$ cat src/rtl/ram_arb_pkg.sv
// Shared types and constants for the storage-register arbiter.
// Latency: n/a (types only).
// Backpressure: n/a.
package ram_arb_pkg;

    localparam int DATA_W_DEF = 32;
    localparam int LOCK_CNT_W = 4;

    typedef enum logic [1:0] {
        IDLE  = 2'd0,
        GRANT = 2'd1,
        ACK   = 2'd2
    } state_t;

endpackage

$ cat src/rtl/rr_pick.sv
// Round-robin picker: first set req bit at or after ptr, wrapping, as one-hot.
// Latency: combinational.
// Backpressure: none; vld low when no request is set.
module rr_pick #(
    parameter int NREQ = 4,
    parameter int PW   = $clog2(NREQ)
) (
    input  logic [NREQ-1:0] req,
    input  logic [PW-1:0]   ptr,
    output logic [NREQ-1:0] win,
    output logic            vld
);

    logic [PW-1:0] j;

    always_comb begin
        win = '0;
        vld = 1'b0;
        j   = '0;
        for (int k = 0; k < NREQ; k++) begin
            j = PW'((int'(ptr) + k) % NREQ);
            if (!vld && req[j]) begin
                win[j] = 1'b1;
                vld    = 1'b1;
            end
        end
    end

endmodule

$ cat src/rtl/ram_arbiter.sv
// Round-robin arbiter sequencing NREQ requesters onto one falling-edge storage register.
// Latency: grant the cycle after req is seen, one-cycle ack the cycle after that.
// Backpressure: requesters hold req until ack; one access per two cycles.
module ram_arbiter
    import ram_arb_pkg::*;
#(
    parameter int NREQ     = 4,
    parameter int DATA_W   = DATA_W_DEF,
    parameter int MAX_LOCK = 4
) (
    input  logic                   clk,
    input  logic                   rst_n,
    input  logic [NREQ-1:0]        req,
    input  logic [NREQ-1:0]        we,
    input  logic [NREQ-1:0]        lock,
    input  logic [NREQ*DATA_W-1:0] wdata,
    output logic [NREQ-1:0]        gnt,
    output logic [NREQ-1:0]        ack,
    output logic [DATA_W-1:0]      rdata,
    output logic                   busy,
    output logic                   reg_en,
    output logic [DATA_W-1:0]      reg_din,
    input  logic [DATA_W-1:0]      reg_dout
);

    localparam int PW = $clog2(NREQ);

    state_t                state;
    logic [PW-1:0]         ptr;
    logic [PW-1:0]         win_idx;
    logic                  lk_vld;
    logic [PW-1:0]         lk_own;
    logic [LOCK_CNT_W-1:0] lk_cnt;

    logic [PW-1:0]         ptr_nxt;
    logic                  lk_vld_nxt;
    logic [PW-1:0]         lk_own_nxt;
    logic [LOCK_CNT_W-1:0] lk_cnt_nxt;

    logic [NREQ-1:0]       own_mask;
    logic [NREQ-1:0]       lock_win;
    logic [NREQ-1:0]       rr_win;
    logic [NREQ-1:0]       pick;
    logic                  lock_hit;
    logic                  rr_vld;
    logic [PW-1:0]         pick_idx;
    logic [DATA_W-1:0]     pick_wdata;
    logic                  pick_we;

    function automatic logic [PW-1:0] wrap_inc(input logic [PW-1:0] i);
        return (int'(i) == NREQ - 1) ? '0 : i + 1'b1;
    endfunction

    // Pointer and lock bookkeeping settle first so an ACK->GRANT pick sees the updated state.
    always_comb begin
        ptr_nxt    = ptr;
        lk_vld_nxt = lk_vld;
        lk_own_nxt = lk_own;
        lk_cnt_nxt = lk_cnt;
        if (state == ACK) begin
            if (((lock & gnt) != '0) && (int'(lk_cnt) + 1 < MAX_LOCK)) begin
                lk_vld_nxt = 1'b1;
                lk_own_nxt = win_idx;
                lk_cnt_nxt = lk_cnt + 1'b1;
            end else begin
                lk_vld_nxt = 1'b0;
                lk_cnt_nxt = '0;
                ptr_nxt    = wrap_inc(win_idx);
            end
        end else if (lk_vld && !req[lk_own]) begin
            lk_vld_nxt = 1'b0;
            lk_cnt_nxt = '0;
        end
    end

    always_comb begin
        own_mask = '0;
        if (lk_vld_nxt) begin
            own_mask[lk_own_nxt] = 1'b1;
        end
    end

    rr_pick #(.NREQ(NREQ), .PW(PW)) u_lock_pick (
        .req (req & own_mask),
        .ptr (lk_own_nxt),
        .win (lock_win),
        .vld (lock_hit)
    );

    rr_pick #(.NREQ(NREQ), .PW(PW)) u_rr_pick (
        .req (req),
        .ptr (ptr_nxt),
        .win (rr_win),
        .vld (rr_vld)
    );

    always_comb begin
        pick       = lock_hit ? lock_win : rr_win;
        pick_idx   = '0;
        pick_wdata = '0;
        for (int i = 0; i < NREQ; i++) begin
            if (pick[i]) begin
                pick_idx   = PW'(i);
                pick_wdata = wdata[i*DATA_W +: DATA_W];
            end
        end
        pick_we = |(we & pick);
    end

    always_ff @(posedge clk or negedge rst_n) begin
        if (!rst_n) begin
            state   <= IDLE;
            ptr     <= '0;
            win_idx <= '0;
            lk_vld  <= 1'b0;
            lk_own  <= '0;
            lk_cnt  <= '0;
            gnt     <= '0;
            ack     <= '0;
            rdata   <= '0;
            busy    <= 1'b0;
            reg_en  <= 1'b0;
            reg_din <= '0;
        end else begin
            ptr    <= ptr_nxt;
            lk_vld <= lk_vld_nxt;
            lk_own <= lk_own_nxt;
            lk_cnt <= lk_cnt_nxt;
            case (state)
                IDLE, ACK: begin
                    ack <= '0;
                    if (rr_vld) begin
                        state   <= GRANT;
                        gnt     <= pick;
                        win_idx <= pick_idx;
                        busy    <= 1'b1;
                        reg_en  <= pick_we;
                        if (pick_we) begin
                            reg_din <= pick_wdata;
                        end
                    end else begin
                        state  <= IDLE;
                        gnt    <= '0;
                        busy   <= 1'b0;
                        reg_en <= 1'b0;
                    end
                end
                GRANT: begin
                    // Register wrote at the falling edge, so this sample is the write-through value.
                    state  <= ACK;
                    ack    <= gnt;
                    rdata  <= reg_dout;
                    reg_en <= 1'b0;
                end
                default: begin
                    state <= IDLE;
                end
            endcase
        end
    end

endmodule

$ cat config.mk
export PLATFORM = asap7
export DESIGN_NAME = ram_arbiter
export DESIGN_NICKNAME = d
export VERILOG_FILES = /design/src/rtl/ram_arb_pkg.sv /design/src/rtl/rr_pick.sv /design/src/rtl/ram_arbiter.sv
export SDC_FILE = /design/constraint.sdc
export NUM_CORES = 1
export LEC_CHECK = 0
export BUFFER_PORTS_ARGS = -buffer_cell BUFx2_ASAP7_75t_R
export CORE_MARGIN = 1.2
export CORE_UTILIZATION = 50
export CORNER = WC
export CTS_BUF_LIST = BUFx16f_ASAP7_75t_R
export DETAILED_ROUTE_END_ITERATION = 8
export PLACE_DENSITY_LB_ADDON = 0.25
export SLEW_MARGIN = 20
export SYNTH_ARGS = -nofsm -noshare
export SYNTH_HDL_FRONTEND = slang
export SYNTH_SLANG_ARGS = --single-unit
$ cat constraint.sdc
# times in ps, capacitances in fF
create_clock -name clk -period 882 [get_ports clk]
set_input_delay 176.4 -clock clk [delete_from_list [all_inputs] [get_ports clk]]
set_output_delay 176.4 -clock clk [all_outputs]
set_load 5 [all_outputs]
# Yosys cells after proc, flatten, opt, wreduce, memory -nomap -nowiden
# Cells that the tools add are included.
[word_totals]
ff_bits = 87
input_bits = 174
out_inout_bits = 74
elab_cells = 159
[classes]
n_addsub = 9
n_lt_le_gt_ge = 18
n_eq_ne = 3
mux = 77
bitwise_logic = 9
n_reduce_logical = 31
[op_table]
columns = ["operator", "n"]
rows = [
  ["$mux 32", 4],
  ["$mux 4", 14],
  ["$mux 1", 32],
  ["$lt 2x3->1 const B", 9],
  ["$or 4x4->4", 6],
  ["$bmux 1 s2", 9],
  ["$demux 1 s2", 8],
  ["$ge 2x1->1 const B", 8],
  ["$logic_and 1x1->1", 16],
  ["$mux 2", 7],
  ["$and 4x4->4", 3],
  ["$add 2x2->2 const B", 4],
  ["$pmux 4 s2", 1],
  ["$logic_not 1->1", 7],
  ["$add 2x1->2 const B", 3],
  ["$add 4x1->5 const B", 1],
  ["$lt 5x3->1 const B", 1],
  ["$add 4x1->4 const B", 1],
  ["$eq 2x1->1 const B", 2],
  ["$pmux 2 s2", 1],
  ["$reduce_bool 2->1", 2],
  ["$reduce_bool 4->1", 1],
  ["$reduce_or 4->1", 1],
  ["$reduce_and 3->1", 1],
  ["other kinds (5)", 5],
]

# Depth between registers and ports, before layout
# Gate-level depths: netlist (run 1).
[logic_depth]
ltp_word = 28
depth_mapped = 13
depth_no_buf = 11

# By module
# A second synthesis (run 1) with hierarchy kept.
[unflattened]
hier_cells = 644
area_unflattened_um2 = 87.582
[modules_own_cells]
columns = ["module", "instances", "cells_each", "area_per_inst_um2", "seq_area_each_um2"]
rows = [
  ["ram_arbiter", 1, 592, 82.537, 32.222],
  ["rr_pick", 2, 26, 2.522, 0.000],
]

# Least setup slack after synthesis (run 1)
# Ideal clock, no wire load.
[synth_timing]
kind = "input -> register"
start = "input port lock[1]"
end = "register reg_din[22]"
setup_time_ps = 34.0
arrival_time_ps = 692.3
t_required_ps = 848.0
path_slack_ps = 155.7
cell_stages = 11
n_path_buf = 2
cell_sequence = "AO22x2 > BUFx6f > OAI21x1 > AOI21x1 > OR3x1 > AO32x1 > AND3x1 > OR4x2 > NAND2x2 > BUFx6f > OA21x2"
[synth_between]
elab_chain_cells = 28
elab_cells_between_ends = 115
classes_between = "6 x add/sub; 16 x order compare; 60 x mux; 9 x bitwise; 24 x reduce/logical"
[synth_rtl]
columns = ["element", "line_no", "source"]
rows = [
  ["start, declared", "ram_arbiter.sv:15", "input logic [NREQ-1:0] lock,"],
  ["$and 4x4->4 (*)", "ram_arbiter.sv:61", "if (((lock & gnt) != '0) && (int'(lk_cnt) + 1 < MAX_LOCK)) begin"],
  ["$reduce_bool 4->1 (*)", "ram_arbiter.sv:61", ""],
  ["$logic_and 1x1->1 (*)", "ram_arbiter.sv:61", ""],
  ["$mux 2 (*)", "ram_arbiter.sv:61", ""],
  ["$mux 2 (*)", "ram_arbiter.sv:60", "if (state == ACK) begin"],
  ["net lk_own_nxt[1]", "ram_arbiter.sv:37", "logic [PW-1:0] lk_own_nxt;"],
  ["$lt 2x3->1 (implied by the code) / $ge 2x1->1 (equally long branches)", "rr_pick.sv:23, ram_arbiter.sv:79", ""],
  ["$logic_and 1x1->1 (implied by the code)", "rr_pick.sv:23, ram_arbiter.sv:79", ""],
  ["(+10 left out)", "n/a", ""],
  ["$logic_not 1->1", "rr_pick.sv:22", "if (!vld && req[j]) begin"],
  ["$logic_and 1x1->1", "rr_pick.sv:22", ""],
  ["$mux 1", "rr_pick.sv:22", ""],
  ["$logic_not 1->1", "rr_pick.sv:22", ""],
  ["$logic_and 1x1->1", "rr_pick.sv:22", ""],
  ["$mux 4 / $mux 1 (equally long branches)", "rr_pick.sv:22", ""],
  ["$mux 4 (*)", "ram_arbiter.sv:98", "pick = lock_hit ? lock_win : rr_win;"],
  ["$mux 32 (4 in a row)", "ram_arbiter.sv:102", "if (pick[i]) begin"],
  ["end signal, assigned", "ram_arbiter.sv:139", "reg_din <= pick_wdata;"],
  ["end, declared", "ram_arbiter.sv:22", "output logic [DATA_W-1:0] reg_din,"],
]
# The timed path passes the listed nets; every way through them passes the cells marked *. The select of a mux whose other input is x is not followed.
# A chain may end at the register's enable or synchronous reset.

# Worst setup path in the final report (run 1)
[layout_timing]
start = "register state[0]"
end = "register reg_din[29]"
[layout_between]
elab_chain_cells = 25
elab_cells_between_ends = 112
classes_between = "6 x add/sub; 16 x order compare; 1 x eq/ne; 57 x mux; 8 x bitwise; 24 x reduce/logical"
[layout_rtl]
columns = ["element", "line_no", "source"]
rows = [
  ["start, declared", "ram_arbiter.sv:28", "state_t state;"],
  ["start signal, assigned", "ram_arbiter.sv:112", "state <= IDLE;"],
  ["start signal, assigned", "ram_arbiter.sv:133", "state <= GRANT;"],
  ["start signal, assigned", "ram_arbiter.sv:142", "state <= IDLE;"],
  ["$eq 2x2->1 (*)", "ram_arbiter.sv:60", ""],
  ["$mux 2 (*)", "ram_arbiter.sv:60", ""],
  ["net lk_own_nxt[1]", "ram_arbiter.sv:37", ""],
  ["$lt 2x3->1 (implied by the code) / $ge 2x1->1 (equally long branches)", "rr_pick.sv:23, ram_arbiter.sv:79", ""],
  ["$logic_and 1x1->1 (implied by the code)", "rr_pick.sv:23, ram_arbiter.sv:79", ""],
  ["$mux 1 (implied by the code)", "rr_pick.sv:23, ram_arbiter.sv:79", ""],
  ["$demux 1 s2", "rr_pick.sv:23, ram_arbiter.sv:79", ""],
  ["$mux 4", "ram_arbiter.sv:78", "if (lk_vld_nxt) begin"],
  ["(+7 left out)", "n/a", ""],
  ["$logic_not 1->1", "rr_pick.sv:22", ""],
  ["$logic_and 1x1->1", "rr_pick.sv:22", ""],
  ["$mux 1", "rr_pick.sv:22", ""],
  ["$logic_not 1->1", "rr_pick.sv:22", ""],
  ["$logic_and 1x1->1", "rr_pick.sv:22", ""],
  ["$mux 4 / $mux 1 (equally long branches)", "rr_pick.sv:22", ""],
  ["$mux 4 (*)", "ram_arbiter.sv:98", ""],
  ["$mux 32 (4 in a row)", "ram_arbiter.sv:102", ""],
]
# Marks and branches as above.

==> results of run 1 <==
[worst max-delay path: stages, from the launching register on]
cell and delay, ps:
DFFASRHQNx1 127, OA211x2 88, OA211x2 62, AOI21x1 58, NOR3x2 46, OR3x1 54
OA211x2 56, OR4x2 72, NAND2x2 85, OA21x2 67
[registers in the layout (all words and copies together), names as in the netlist, 2 cells and up]
signal and count:
ptr 2, lk_own 2, lk_cnt 2, state 2, ack 4, reg_din 32
gnt 4, win_idx 2, rdata 32
[where the power goes]
| group | leakage [uW] | switching (uW) | internal [uW] |
|---|---|---|---|
| Clock | 0.0753 | 40.3 | 58.7 |
| Combinational | 0.636 | 226 | 189 |
| Sequential | 0.207 | 27.5 | 153 |
[cell type report]
class | count | area (um2) | share of cell area
tie | 85 | 3.72 | 0.0382
sequential | 85 | 32.2 | 0.331
clock inverter | 7 | 1.12 | 0.0115
inverter | 87 | 3.94 | 0.0404
clock buffer | 9 | 2.89 | 0.0296
tap | 86 | 2.51 | 0.0257
timing repair buffer | 253 | 18.5 | 0.190
multi-input combinational | 305 | 32.5 | 0.333
[cell families after synthesis]
logic type,count (synthesis)
XOR/XNOR,2
AO/OA/AOI/OAI,215
other,1
flip-flops,85
AND/OR/NAND/NOR,88
buffers and inverters,130
[cell usage in the layout, fill, tap and decap left out, types with 9 or more instances in the layout]
| master | Yosys | final |
|---|---|---|
| NAND2x1 | 11 | 11 |
| NOR2x1 | 38 | 38 |
| OA211x2 | 10 | 10 |
| OA21x2 | 46 | 46 |
| OR3x1 | 9 | 9 |
| AND3x1 | 12 | 12 |
| AO21x1 | 107 | 107 |
| TIEHIx1 | 1 | 85 |
| BUFx2 | 33 | 251 |
| DFFASRHQNx1 | 85 | 85 |
| AO222x2 | 32 | 32 |
| INVx1 | 82 | 82 |
| BUFx16f | 0 | 9 |
[path summary, 6_finish.rpt]
| path | end | slack, ps | cells after the start |
|---|---|---|---|
| min in group asynchronous | gnt[1] | 143 | 1 |
| max in group asynchronous | rdata[8] | 527 | 2 |
| worst min register to register | reg_en | 103 | 2 |
| worst max-delay path | reg_din[29] | 117 | 9 |
| worst max register to register | reg_din[29] | 117 | 9 |
| worst min-delay path | reg_en | 103 | 2 |
[metal layers]
metal	GRT usage	part of all wire	vias up
M1	-	-	2327
M2	0.239	0.33	3318
M3	0.217	0.47	529
M4	0.0374	0.12	167
M5	0.0545	0.078	0
M6	0	0	0
M7	0	0	-
[metrics by stage]
stage                     hold WS, ps  utilization
after floorplan                  96.4            -
after global placement            102        0.674
after detailed placement          102        0.674
after CTS                         102        0.703
after global routing              108        0.703
final                             103        0.703
==> impl_metrics.json, run 1 <==
{
  "outcome": "finished clean",
  "post-dp-hpwl_um": 1500,
  "fin_crit_sh": 0.867,
  "layout-drive-gt1-share": 0.462,
  "postCtsHoldBufs": 0,
  "area_growth_pct": 34.8,
  "critPathRequiredTime_ps": 915,
  "relSlewSlack": 0.275,
  "htree_levels": 3,
  "netlist_instances": 521,
  "worst_ep_arrival_time_ps": 797,
  "root_buffer": "BUFx16f",
  "synth_top_cell_area_share": 0.446,
  "hp-class": "reg -> reg",
  "final-instance-count-excl-fill": 917,
  "portBuffers": 247,
  "dp.cells": 901,
  "totalWireLength_um": 1930,
  "grt_use_total": 0.111,
  "synth.area.top_cells": "DFFASRHQNx1 45%, AO21x1 13%, AO222x2 7.7%",
  "dr.pass1.iters": 4,
  "die_h_um": 14.4,
  "synth_most_common_cell": "AO21x1",
  "fmax_mhz": 1310,
  "core.rowCount": 43,
  "clock_path_buffers": 2,
  "synth_flop_cell": "DFFASRHQNx1",
  "critPathKind": "reg -> reg",
  "nFillCells": 761,
  "die_w_um": 14.4,
  "routed-wl-m4_um": 241,
  "clock-sinks": 85,
  "finalSetupTns_ps": 0,
  "synth-compound-area-share": 0.330,
  "r2r_start": "state[0]",
  "grt_max_degree": 55,
  "yosys.area.top_type": "DFFASRHQNx1",
  "maxCapViolations": 0,
  "synth-xor-area-share": 0.00444,
  "cts.repair.resized": 0,
  "yosys.area_share.adder": 0,
  "cts_tree": "done",
  "worst_pin_slew_ps": 232,
  "drtIter0Drc": 134,
  "min-delay-start": "reg_en",
  "startpoint": "state[0]",
  "rsz0062_at_grt": "no",
  "ys_ff_latch": 85,
  "vias": 6341,
  "synth-simple-area-share": 0.115,
  "cp_max_fo": 33,
  "period_minus_slack_ps": 765,
  "io_pins": 248,
  "cts_setup_buffers": 0,
  "start_util": 0.522,
  "fin_area_um2": 97.4,
  "via_per_inst": 6.91,
  "core_area_um2": 139,
  "routedWlPerCell_um": 2.11,
  "nNetsFinal": 1000,
  "dieArea_um2": 208,
  "leakage_uw": 0.919,
  "ys_warn_count": 1,
  "synth_comb_area_leader": "compound AO/OA/AOI/OAI gates",
  "grt_pass1_vias": 6055,
  "startpoint_type": "flop",
  "synth-async-reset-ratio": 1.00,
  "clk_pin_slew_ps": 17,
  "drcViolationCount": 0,
  "syn_area_per_cell_um2": 0.139,
  "power.total_uw": 695,
  "synth_area_um2": 72.3,
  "routed-wl-m3_um": 902,
  "grt_pass1_wl_um": 3010,
  "synthTopCellsByCount": "107 x AO21x1, 85 x DFFASRHQNx1, 82 x INVx1",
  "pre_cts_ws_ps": 65.7,
  "postPlaceCellArea_um2": 93.4,
  "finalHoldViolations": 0,
  "power.density_nw_per_um2": 7140,
  "diodes": 0,
  "clk_latency_ps": 67,
  "synth_seq_area_share": 0.446,
  "setup_ws_ps": 117,
  "routabilityCongestion": 0.564,
  "vdd_drop_max_uv": 2780,
  "crit_path_end_kind": "flop",
  "synth_cell_types": 39,
  "numCtsBuffers": 9,
  "timing.final.max_slew_violations": 0,
  "setup_viol_count_final": 0,
  "drtAntennaViolNets": 0,
  "fin_skew_ps": 5.49,
  "overflow": 0,
  "m2_length_um": 637
}
Power figures use the tool's default switching activity.
==> inputs of run 2 (changes only) <==
==> constraint.sdc (replaced) <==
# times in ps, capacitances in fF
create_clock -name clk -period 882 [get_ports clk]
set_input_delay 44.1 -clock clk [delete_from_list [all_inputs] [get_ports clk]]
set_output_delay 44.1 -clock clk [all_outputs]
set_load 5 [all_outputs]
==> run 2 against run 1 <==
- sequential power is essentially flat
- total power shrank 0.40%
- die area is the same
- global-route usage grew 0.13 points
- via count shrank 1.2%
- register-to-register slack gained 4 ps
- combinational power is essentially flat
- sequential share of layout area grew 0.14 points
- largest cell class unchanged
- highest routed layer unchanged
==> impl_metrics.json, run 2 (synthesis results as in run 1) <==
{
  "hp-class": "in -> reg",
  "cts_setup_buffers": 0,
  "core_area_um2": 139,
  "worst_ep_arrival_time_ps": 793,
  "final_common_cell": "BUFx2",
  "critPathRequiredTime_ps": 914,
  "root_buffer": "BUFx16f",
  "core.rowCount": 43,
  "relSlewSlack": 0.256,
  "multi_input_area_um2": 32.5,
  "slowest_stage": "DFFASRHQNx1",
  "power.density_nw_per_um2": 7140,
  "routedWlPerCell_um": 2.13,
  "die_w_um": 14.4,
  "cts_tree": "done",
  "grt_pass1_vias": 6042,
  "cts.repair.resized": 0,
  "start_util": 0.522,
  "grt_pass1_wl_um": 3030,
  "final_cell_mix": "250 x BUFx2, 107 x AO21x1, 85 x DFFASRHQNx1, 85 x TIEHIx1, 82 x INVx1",
  "fin_area_um2": 97.0,
  "portBuffers": 247,
  "overflow": 0,
  "routabilityCongestion": 0.569,
  "dr.pass1.iters": 4,
  "numCtsBuffers": 9,
  "dieArea_um2": 208,
  "finalSetupTns_ps": 0,
  "seq_area_um2": 32.2,
  "period_minus_slack_ps": 761,
  "cp_top_family": "compound AO/OA/AOI/OAI gates",
  "vias": 6264,
  "via_per_inst": 6.84,
  "cp_max_fo": 33,
  "clock-sinks": 85,
  "vdd_drop_max_uv": 3110,
  "drcViolationCount": 0,
  "worst-path-buf-inv": 1,
  "timing.final.max_slew_violations": 0,
  "postCtsHoldBufs": 0,
  "post-dp-hpwl_um": 1520,
  "clk_pin_slew_ps": 18,
  "finalHoldViolations": 0,
  "leakage_uw": 0.914,
  "critPathKind": "reg -> reg",
  "startpoint_type": "flop",
  "postPlaceCellArea_um2": 93.3,
  "area_growth_pct": 34.2,
  "crit_path_end_kind": "flop",
  "clock_path_buffers": 2,
  "nNetsFinal": 999,
  "diodes": 0,
  "worst_pin_slew_ps": 238,
  "critPathMaxStageDelay_ps": 112,
  "nFillCells": 735,
  "drtAntennaViolNets": 0,
  "layout-drive-gt1-share": 0.461,
  "clk_latency_ps": 67,
  "outcome": "finished clean",
  "largestRegisters": "rdata x32, reg_din x32",
  "totalWireLength_um": 1950,
  "rsz0062_at_grt": "no",
  "grt_use_total": 0.113,
  "grt_max_degree": 56,
  "htree_levels": 3,
  "die_h_um": 14.4,
  "cp_cell_sequence": "INVx4, AO22x2, OAI21x1, AOI21x1, OR3x1, AO32x1, AND3x1, OR4x2, NAND2x2, OA21x2",
  "drtIter0Drc": 186,
  "fmax_mhz": 1310,
  "io_pins": 248,
  "fin_skew_ps": 5.32,
  "maxCapViolations": 0,
  "setup_viol_count_final": 0,
  "fin_crit_sh": 0.863
}
==> run 2: changes by cell type in the layout (fill, tap and decap cells not counted) <==
cell          before  now
INVx2              4    5
INVx5              3    0
INVx4              3    4
BUFx5              0    1
BUFx6f             1    0
CKINVDCx6p67       1    0
BUFx2            251  250
INVx3              0    1
INVx6              0    1
==> run 2: power breakdown <==
part / internal (uW) / leakage [uW] / switching (uW) / total, uW
registers: 153 / 0.207 / 27.1 / 180
logic: 189 / 0.634 / 226 / 416
clock network: 57.7 / 0.0730 / 38.4 / 96.3
==> run 2: layer usage <==
metal | vias to the layer above | global-route usage | wire (um)
M1 | 2325 | - | -
M2 | 3240 | 0.236 | 626
M3 | 541 | 0.226 | 915
M4 | 158 | 0.0440 | 263
M5 | 0 | 0.0476 | 149
M6 | 0 | 0 | 0
M7 | - | 0 | 0
==> run 2: worst paths after layout <==
path	from	end	slack, ps	depth (start not counted)
setup / recovery	gnt[1]	reg_din[29]	121	10
hold / removal	reg_dout[26]	rdata[26]	8	2
setup reg to reg	gnt[1]	reg_din[29]	121	10
hold reg to reg	reg_en	reg_en	103	2
max in group asynchronous	rst_n	rdata[10]	666	2
min in group asynchronous	rst_n	gnt[1]	13	1
==> run 2: through the flow <==
| stage | hold slack [ps] | worst slack, ps | total power [uW] | cells | util |
|---|---|---|---|---|---|
| 4_1_cts | 7.38 | 129 | 694 | 916 | 0.700 |
| 6_report | 8.03 | 121 | 692 | 916 | 0.700 |
| 3_3_place_gp | 80.4 | 152 | 589 | 900 | 0.673 |
| 5_1_grt | 6.16 | 94.5 | 715 | 916 | 0.700 |
| 3_5_place_dp | 80.8 | 132 | 597 | 900 | 0.673 |
| 2_1_floorplan | 15.9 | 190 | 527 | 605 | - |
==> run 2: final cells by class <==
class / instances / share of cell area
multi-input combinational: 305 / 0.335
sequential: 85 / 0.332
clock buffer: 9 / 0.0298
timing repair buffer: 252 / 0.190
clock inverter: 7 / 0.00827
tie: 85 / 0.0383
tap: 86 / 0.0259
inverter: 87 / 0.0406
==> inputs of run 3 (changes only) <==
- clock period: 882 -> 710 ps (I/O delays scaled with it)
==> run 3 against run 2 <==
- final cell count is 3.1% higher
- critical path depth is 1 higher
- clock power is 18% higher
- setup slack worse by 110 ps
- largest power group unchanged
==> impl_metrics.json, run 3 (synthesis results as in run 1) <==
{
  "outcome": "finished clean",
  "drtIter0Drc": 194,
  "core_area_um2": 139,
  "grt_max_degree": 64,
  "dr.pass1.iters": 4,
  "core.rowCount": 43,
  "die_w_um": 14.4,
  "post-dp-hpwl_um": 1570,
  "dieArea_um2": 208,
  "period_minus_slack_ps": 694,
  "clock-sinks": 85,
  "clock_path_buffers": 2,
  "diodes": 0,
  "fmax_mhz": 1440,
  "clk_latency_ps": 65,
  "r2r_cells": 11,
  "fin_area_um2": 99.5,
  "leakage_uw": 0.964,
  "r2r_start": "state[1]",
  "vdd_drop_max_uv": 3810,
  "r2r_slack_ps": 16,
  "layout-drive-gt1-share": 0.478,
  "start_util": 0.522,
  "fin_skew_ps": 4.54,
  "power.density_nw_per_um2": 8770,
  "root_buffer": "BUFx16f",
  "crit_path_end_kind": "flop",
  "setup_ws_ps": 16.2,
  "hp-class": "in -> reg",
  "finalHoldViolations": 0,
  "overflow": 0,
  "critPathRequiredTime_ps": 765,
  "htree_levels": 3,
  "relSlewSlack": 0.301,
  "finalSetupTns_ps": 0,
  "totalWireLength_um": 1990,
  "routedWlPerCell_um": 2.11,
  "whs_path_depth": 2,
  "worst_ep_arrival_time_ps": 749,
  "final_cell_mix": "270 x BUFx2, 107 x AO21x1, 85 x DFFASRHQNx1, 85 x TIEHIx1, 83 x INVx1",
  "setup_viol_count_final": 0,
  "area_growth_pct": 37.7,
  "die_h_um": 14.4,
  "numCtsBuffers": 9,
  "grt_pass1_wl_um": 3070,
  "largestRegisters": "rdata x32, reg_din x32",
  "maxCapViolations": 0,
  "portBuffers": 247,
  "worst_pin_slew_ps": 224,
  "min_to": "rdata[27]",
  "cts_tree": "done",
  "via_per_inst": 6.79,
  "nNetsFinal": 1028,
  "vias": 6408,
  "pre_cts_ws_ps": 9.16,
  "final_common_cell": "BUFx2",
  "cp_max_fo": 24,
  "grt_use_total": 0.114,
  "min-delay-start": "reg_dout[27]",
  "r2r_end": "reg_din[0]",
  "routabilityCongestion": 0.566,
  "grt_pass1_vias": 6184,
  "rsz0062_at_grt": "no",
  "postPlaceCellArea_um2": 94.4,
  "nFillCells": 697,
  "timing.final.max_slew_violations": 0,
  "critPathKind": "reg -> reg",
  "drcViolationCount": 0,
  "startpoint_type": "flop",
  "clk_pin_slew_ps": 16,
  "postLayoutCoreUtil": 0.718,
  "fin_crit_sh": 0.977,
  "holdWs_ps": 2.46,
  "io_pins": 248,
  "drtAntennaViolNets": 0
}
run 3: layer usage:
layer / up-vias / routed length [um] / GRT usage
M1: 2382 / - / -
M2: 3292 / 632 / 0.241
M3: 575 / 946 / 0.229
M4: 159 / 251 / 0.0366
M5: 0 / 157 / 0.0541
M6: 0 / 0 / 0
M7: - / 0 / 0
run 3: what timing repair did:
| action | CTS | global route |
|---|---|---|
| pin swaps | 0 | 1 |
| gates resized for setup | 1 | 7 |
| hold endpoints to repair | 1 | 17 |
| setup endpoints to repair | 1 | 30 |
| hold buffers | 1 | 8 |
| cloned | 0 | 1 |
| setup buffers | 0 | 4 |
run 3: worst max path at each step:
stage / start / to / cells past startpoint
2_1_floorplan: gnt[1] / reg_din[22] / 12
3_3_place_gp: gnt[0] / reg_din[27] / 11
3_5_place_dp: gnt[0] / reg_din[26] / 11
4_1_cts: gnt[0] / reg_din[25] / 11
5_1_grt: state[1] / reg_din[31] / 11
6_report: state[1] / reg_din[0] / 11
run 3: worst max-delay path, stage by stage, from the launching register on:
cell         delay, ps
DFFASRHQNx1         88
INVx1               34
OA211x2             74
OA211x2             62
AOI21x1             48
NOR3x2              42
OA221x2             62
OR2x2               52
BUFx3               60
AO222x2             74
AO21x1              38
OA21x2              38
run 3: cell type report:
type / count / area, um2 / area share
Clock inverter: 6 / 0.394 / 0.00396
Tap cell: 86 / 2.51 / 0.0252
Sequential cell: 85 / 32.2 / 0.324
Clock buffer: 9 / 2.89 / 0.0290
Multi-Input combinational cell: 305 / 32.5 / 0.327
Inverter: 87 / 3.94 / 0.0396
Timing Repair Buffer: 281 / 21.3 / 0.214
Tie cell: 85 / 3.72 / 0.0374
run 3: per-stage QoR:
stage	power, uW	std cells
6_report	873	944
5_1_grt	903	944
4_1_cts	867	929
3_5_place_dp	752	913
3_3_place_gp	742	913
2_1_floorplan	655	605
run 3: power breakdown:
group          switching (uW)  internal, uW  leakage (uW)
clock                    43.7          70.0        0.0690
sequential               29.7           190         0.207
combinational             290           248         0.687
total                     364           508         0.964
